==> config.mk <==
export PLATFORM = asap7
export DESIGN_NAME = lcg_stim_gen
export DESIGN_NICKNAME = d
export VERILOG_FILES = /design/src/rtl/lcg_stim_pkg.sv /design/src/rtl/lcg_core.sv /design/src/rtl/lcg_stim_gen.sv
export SDC_FILE = /design/constraint.sdc
export NUM_CORES = 2
export LEC_CHECK = 0
export ABC_AREA = 1
export BUFFER_PORTS_ARGS = -buffer_cell BUFx2_ASAP7_75t_R
export CAP_MARGIN = 10
export CORE_ASPECT_RATIO = 0.7
export CORE_MARGIN = 1
export CORE_UTILIZATION = 25
export CORNER = TC
export CTS_BUF_LIST = BUFx4_ASAP7_75t_R
export CTS_CLUSTER_SIZE = 10
export DETAILED_ROUTE_END_ITERATION = 7
export REMOVE_ABC_BUFFERS = 1
export SLEW_MARGIN = 30
export SYNTH_ARGS = -nofsm -noshare
export SYNTH_HDL_FRONTEND = slang
export SYNTH_SLANG_ARGS = --single-unit
==> constraint.sdc <==
# times in ps, capacitances in fF
create_clock -name clk -period 4550 [get_ports clk]
set_input_delay 227.5 -clock clk [delete_from_list [all_inputs] [get_ports clk]]
set_output_delay 227.5 -clock clk [all_outputs]
set_load 0.5 [all_outputs]
==> src/rtl/lcg_stim_pkg.sv <==
// Shared types and constants for the LCG stimulus generator.
// Holds the mode/state encodings, the harness LCG constants and the
// word-count helper used to size the vector assembly path.
package lcg_stim_pkg;

  typedef enum logic [1:0] {
    MODE_RANDOM     = 2'd0,
    MODE_INCR       = 2'd1,
    MODE_WALK1      = 2'd2,
    MODE_RANDOM_ALT = 2'd3   // behaves exactly like MODE_RANDOM
  } mode_e;

  typedef enum logic [1:0] {
    IDLE    = 2'd0,
    GEN     = 2'd1,
    PRESENT = 2'd2,
    DONE    = 2'd3
  } state_e;

  localparam logic [31:0] LCG_SEED_DEF = 32'd362960400;
  localparam logic [31:0] LCG_MULT_DEF = 32'h41C64E6D;
  localparam logic [31:0] LCG_INC_DEF  = 32'h00003039;

  // Number of 32-bit words needed to cover a w-bit vector.
  function automatic int unsigned nwords(input int unsigned w);
    return (w + 31) / 32;
  endfunction

  // One LCG step, arithmetic modulo 2^32.
  function automatic logic [31:0] lcg_next(input logic [31:0] x,
                                           input logic [31:0] mult = LCG_MULT_DEF,
                                           input logic [31:0] inc  = LCG_INC_DEF);
    return x * mult + inc;
  endfunction

endpackage

==> src/rtl/lcg_core.sv <==
// 32-bit LCG state register; zero latency from state to nxt, one step per advance.
// No handshake: the caller decides when to load or advance.
// Ports: clk, rst (async high) | load + seed_in replace the state | advance steps it |
//        nxt is the value the state takes on the next advance.
module lcg_core
  import lcg_stim_pkg::*;
#(
  parameter logic [31:0] SEED = LCG_SEED_DEF,
  parameter logic [31:0] MULT = LCG_MULT_DEF,
  parameter logic [31:0] INC  = LCG_INC_DEF
) (
  input  logic        clk,
  input  logic        rst,
  input  logic        load,
  input  logic [31:0] seed_in,
  input  logic        advance,
  output logic [31:0] nxt
);

  logic [31:0] x;

  assign nxt = lcg_next(x, MULT, INC);

  // load wins over advance; the top never asserts both together.
  always_ff @(posedge clk or posedge rst) begin
    if (rst) begin
      x <= SEED;
    end else if (load) begin
      x <= seed_in;
    end else if (advance) begin
      x <= nxt;
    end
  end

endmodule

==> src/rtl/lcg_stim_gen.sv <==
// Stimulus source: RANDOM (LCG), INCR and WALK1 vectors of OUT_W bits.
// Latency: NWORDS cycles to build a vector, then held until taken; max one vector per NWORDS+1 cycles.
// Backpressure: stim_data/stim_valid hold stable while stim_ready is low; nothing is generated meanwhile.
// Ports: clk, rst (async high) | seed_load/seed_in, mode, num_vec, start, stop (run control) |
//        stim_data/stim_valid/stim_ready (vector handshake) | busy, done, vec_count (status).
module lcg_stim_gen
  import lcg_stim_pkg::*;
#(
  parameter int unsigned OUT_W = 139,
  parameter logic [31:0] SEED  = LCG_SEED_DEF,
  parameter logic [31:0] MULT  = LCG_MULT_DEF,
  parameter logic [31:0] INC   = LCG_INC_DEF,
  parameter int unsigned CNT_W = 32
) (
  input  logic             clk,
  input  logic             rst,
  input  logic             seed_load,
  input  logic [31:0]      seed_in,
  input  logic [1:0]       mode,
  input  logic [CNT_W-1:0] num_vec,
  input  logic             start,
  input  logic             stop,
  output logic [OUT_W-1:0] stim_data,
  output logic             stim_valid,
  input  logic             stim_ready,
  output logic             busy,
  output logic             done,
  output logic [CNT_W-1:0] vec_count
);

  localparam int unsigned NW    = nwords(OUT_W);
  localparam int unsigned ASM_W = NW * 32;
  localparam int unsigned WI_W  = (NW > 1) ? $clog2(NW) : 1;
  localparam int unsigned IDX_W = (OUT_W > 1) ? $clog2(OUT_W) : 1;
  localparam logic [WI_W-1:0] LAST_WORD = WI_W'(NW - 1);

  state_e           state;
  logic [WI_W-1:0]  word_idx;
  logic [ASM_W-1:0] asm_q;
  logic [ASM_W-1:0] asm_next;
  mode_e            mode_q;
  logic [CNT_W-1:0] num_vec_q;

  logic [31:0]      lcg_nxt;
  logic             lcg_load;
  logic             lcg_adv;
  logic             is_random;
  logic [31:0]      gen_word;
  logic [ASM_W-1:0] incr_vec;
  logic [ASM_W-1:0] walk_vec;
  logic [IDX_W-1:0] walk_idx;
  logic [CNT_W-1:0] count_inc;

  assign is_random = (mode_q != MODE_INCR) && (mode_q != MODE_WALK1);
  assign lcg_load  = seed_load && ((state == IDLE) || (state == DONE));
  // A stop cycle must not consume an LCG value.
  assign lcg_adv   = (state == GEN) && !stop && is_random;
  assign busy      = (state == GEN) || (state == PRESENT);
  assign count_inc = vec_count + CNT_W'(1);

  lcg_core #(
    .SEED (SEED),
    .MULT (MULT),
    .INC  (INC)
  ) u_lcg (
    .clk     (clk),
    .rst     (rst),
    .load    (lcg_load),
    .seed_in (seed_in),
    .advance (lcg_adv),
    .nxt     (lcg_nxt)
  );

  // INCR and WALK1 are derived from the count of vectors already transferred.
  assign incr_vec = ASM_W'(vec_count);
  assign walk_idx = IDX_W'(vec_count % CNT_W'(OUT_W));
  assign walk_vec = ASM_W'(1) << walk_idx;

  always_comb begin
    gen_word = lcg_nxt;
    case (mode_q)
      MODE_INCR:  gen_word = incr_vec[32*int'(word_idx) +: 32];
      MODE_WALK1: gen_word = walk_vec[32*int'(word_idx) +: 32];
      default:    gen_word = lcg_nxt;
    endcase
  end

  // Merge the word being generated this cycle so the last word can go
  // straight into stim_data without an extra cycle.
  always_comb begin
    asm_next = asm_q;
    asm_next[32*int'(word_idx) +: 32] = gen_word;
  end

  always_ff @(posedge clk or posedge rst) begin
    if (rst) begin
      state      <= IDLE;
      word_idx   <= '0;
      asm_q      <= '0;
      stim_data  <= '0;
      stim_valid <= 1'b0;
      done       <= 1'b0;
      vec_count  <= '0;
      mode_q     <= MODE_RANDOM;
      num_vec_q  <= '0;
    end else begin
      case (state)
        IDLE, DONE: begin
          if (start) begin
            state     <= GEN;
            word_idx  <= '0;
            mode_q    <= mode_e'(mode);
            num_vec_q <= num_vec;
            vec_count <= '0;
            done      <= 1'b0;
          end
        end
        GEN: begin
          if (stop) begin
            state <= IDLE;
          end else begin
            asm_q <= asm_next;
            if (word_idx == LAST_WORD) begin
              stim_data  <= asm_next[OUT_W-1:0];
              stim_valid <= 1'b1;
              state      <= PRESENT;
            end else begin
              word_idx <= word_idx + WI_W'(1);
            end
          end
        end
        PRESENT: begin
          // stop outranks a same-cycle transfer: the vector is dropped uncounted.
          if (stop) begin
            state      <= IDLE;
            stim_valid <= 1'b0;
          end else if (stim_ready) begin
            vec_count  <= count_inc;
            stim_valid <= 1'b0;
            if ((num_vec_q != '0) && (count_inc == num_vec_q)) begin
              state <= DONE;
              done  <= 1'b1;
            end else begin
              state    <= GEN;
              word_idx <= '0;
            end
          end
        end
        default: state <= IDLE;
      endcase
    end
  end

endmodule
==> out/metrics.cfg <==
[synthesis]
synthCells=4499
ys.flop_type=DFFASRHQNx1
synth-simple-area-share_pct=26.0
post-synth-top-count-cell=AOI21x1
synth_cell_type_count=59
ys_ff_latch=372
seq_area_frac_synth_pct=23.9
synth_fa_ha_area_share_pct=5.51
synth.cell_area_um2=590
synth_compound_area_share_pct=22.8
synth_comb_area_leader=simple AND/OR/NAND/NOR gates
yosysTopAreaCell=DFFASRHQNx1
yosys_warnings=1
netlist_top_cells_count=AOI21x1 (575), INVx1 (574), NOR2x1 (574)
async_flop_share_pct=100
synthTopCellsByArea=DFFASRHQNx1 (24%), AOI21x1 (11%), XOR2x2 (10%)
synth_top_area_share_pct=23.9
syn_area_per_cell_um2=0.131
synth_xor_area_share_pct=11.9

[timing]
tns_ps=0
fin_crit_ps=4141
slew-limit-headroom_pct=32.9
rsz0062_at_grt=no
fmax_mhz=241
slew_viol_final=0
period_share_pct=91.0
final_hold_viol_count=0
setup_violations=0
tightestPinTransition_ps=215
fin_skew_ps=10.4

[clocking]
clkLatencyLatePin_ps=116
cts-htree-levels=3
hold_buffers=0
clk_path_buf_depth=3
cts_resized=0
clock-root-buffer=BUFx4
numCtsBuffers=73
cts_setup_buffers=0
clk_pin_slew_ps=20
cts_tree=done
clkSinkCount=372

[job]
cap_viol_max_count=0

[placed_design]
gp_congestion=0.595
dp_hpwl_mm=11.9
portBuffers=245

[critical_path]
cpMaxStageDelayCell=AOI21x1
required_ps=4640
start_kind=flop
cp.depth=123
worstPathMaxFanout=15
rrSetupSlack_ps=409
critPathCaptureType=flop
critPathArrivalTime_ps=4231
reg2reg_from=vec_count[28]
slowest_delay_ps=85
critPathBufInv=14
critPathTopFamily=compound AO/OA/AOI/OAI gates
cp_common_cell=OAI21x1
critPathKind=flop to flop
crit_end=stim_data[114]
rr_worst_depth=123
timing.rr.end=stim_data[114]
startpoint=vec_count[28]

[floorplanning]
die_h_um=42.6
initial_utilization_pct=25.1
rows=150
coreArea_um2=2350
dieArea_um2=2560
fp.dieW_um=60.1
io_pins=246

[cells_and_area]
syn2layout_area_growth_pct=6.94
drive_gt1_share_pct=27.4
diodes=0
fillCellCount=10271
fin_nets=5272

[run_status]
status=finished, final reports clean

[global_routing]
grt_max_degree=90
grt-ovfl-total=0
grt_pass1_wl_mm=22.0
track_usage_pct=6.89
grt_pass1_vias=36489

[hold_path]
worstHoldPathType=flop to flop
holdPathStages=1

[drt]
firstDrtPassIters=5
vias=40728
drcViolationCount=0
drt-initial-drc-count=815
vias_per_cell=7.35
finalWirelength_mm=14.9
ant_nets=0
avgRoutedWirePerCell_um=2.69

cell families after synthesis:
logic type                 after synthesis
other                                    1
DFF                                    372
xor gates and xnor gates               439
adders and majority gates              160
buffers and inverters                  835
AOI/OAI and AO/OA                     1163
and+or+nand+nor                       1529
stage by stage:
stage | hold slack (ps) | setup slack, ps | cells | util (%) | instance area (um2)
after global placement | 58.5 | 514 | 5395 | 26.0 | 612
after CTS | 59.8 | 428 | 5520 | 26.6 | 624
after global routing | 61.9 | 224 | 5541 | 26.9 | 631
after detailed placement | 60.2 | 437 | 5398 | 26.1 | 612
final | 58.6 | 409 | 5541 | 26.9 | 631
after floorplan | 55.5 | 767 | 4673 | - | 578
worst register-to-register path, delay by kind of cell (launching register included):
kind                      cells  stage delay [ps]
AOI/OAI and AO/OA            50             1991
and+or+nand+nor              52             1417
buffers and inverters        14              321
xor gates and xnor gates      7              303
DFF                           1               84
worst min path at each step:
stage | endpoint | slack (ps) | from
after floorplan | stim_valid | 56 | stim_valid
after global placement | stim_valid | 58 | stim_valid
after detailed placement | stim_valid | 60 | stim_valid
after CTS | stim_valid | 60 | stim_valid
after global routing | stim_valid | 62 | stim_valid
final | stim_valid | 59 | stim_valid
routing by layer:
layer / wire length, um / track usage [%] / vias up
M1: - / - / 14716
M5: 396 / 1.21 / 0
M4: 1640 / 2.38 / 338
M6: 0 / 0 / 0
M7: 0 / 0 / -
M3: 6930 / 13.2 / 2219
M2: 5960 / 16.9 / 23455
cell type report:
cell class | count | area [um2] | area share, %
inverter | 638 | 29.7 | 4.71
timing repair buffer | 294 | 27.1 | 4.29
tap | 452 | 13.2 | 2.09
sequential | 372 | 141 | 22.4
clock buffer | 100 | 10.2 | 1.62
clock inverter | 22 | 2.10 | 0.333
tie | 372 | 16.3 | 2.58
multi-input combinational | 3291 | 391 | 62.0
flip-flops by register name, indices dropped and copies added (netlist names):
register / flops
word_idx: 3
done: 1
state: 2
asm_q: 128
stim_valid: 1
num_vec_q: 32
stim_data: 139
vec_count: 32
mode_q: 2
u_lcg.x: 32
cell usage in the layout, fill, tap and decap left out, types with 6 or more instances in the layout:
cell type,synthesis,final
TIEHIx1,1,372
INVx2,30,43
NAND3x1,97,97
OAI21x1,280,280
INVx4,8,10
OAI22x1,8,8
NOR3x1,59,59
XNOR2x2,55,55
AO221x1,27,27
INVx1,574,572
OR3x1,16,16
NAND2x1,325,325
FAx1,158,158
AO21x1,107,107
BUFx6f,43,12
AND2x2,263,263
AND4x1,9,9
XOR2x2,381,381
BUFx3,17,20
BUFx2,80,245
OR2x2,7,7
AOI22x1,28,28
AND3x1,35,35
BUFx24,0,6
INVx3,22,26
AO32x1,23,23
OA21x2,58,58
NAND2x2,79,79
AOI21x1,575,575
AO21x2,8,8
DFFASRHQNx1,372,372
AO22x1,39,39
NOR2x2,45,45
BUFx4,4,100
NOR2x1,574,574
Power is left out: the tool's default activity adds up to more than one toggle a clock period on the data nets, which glitch-free logic cannot reach.
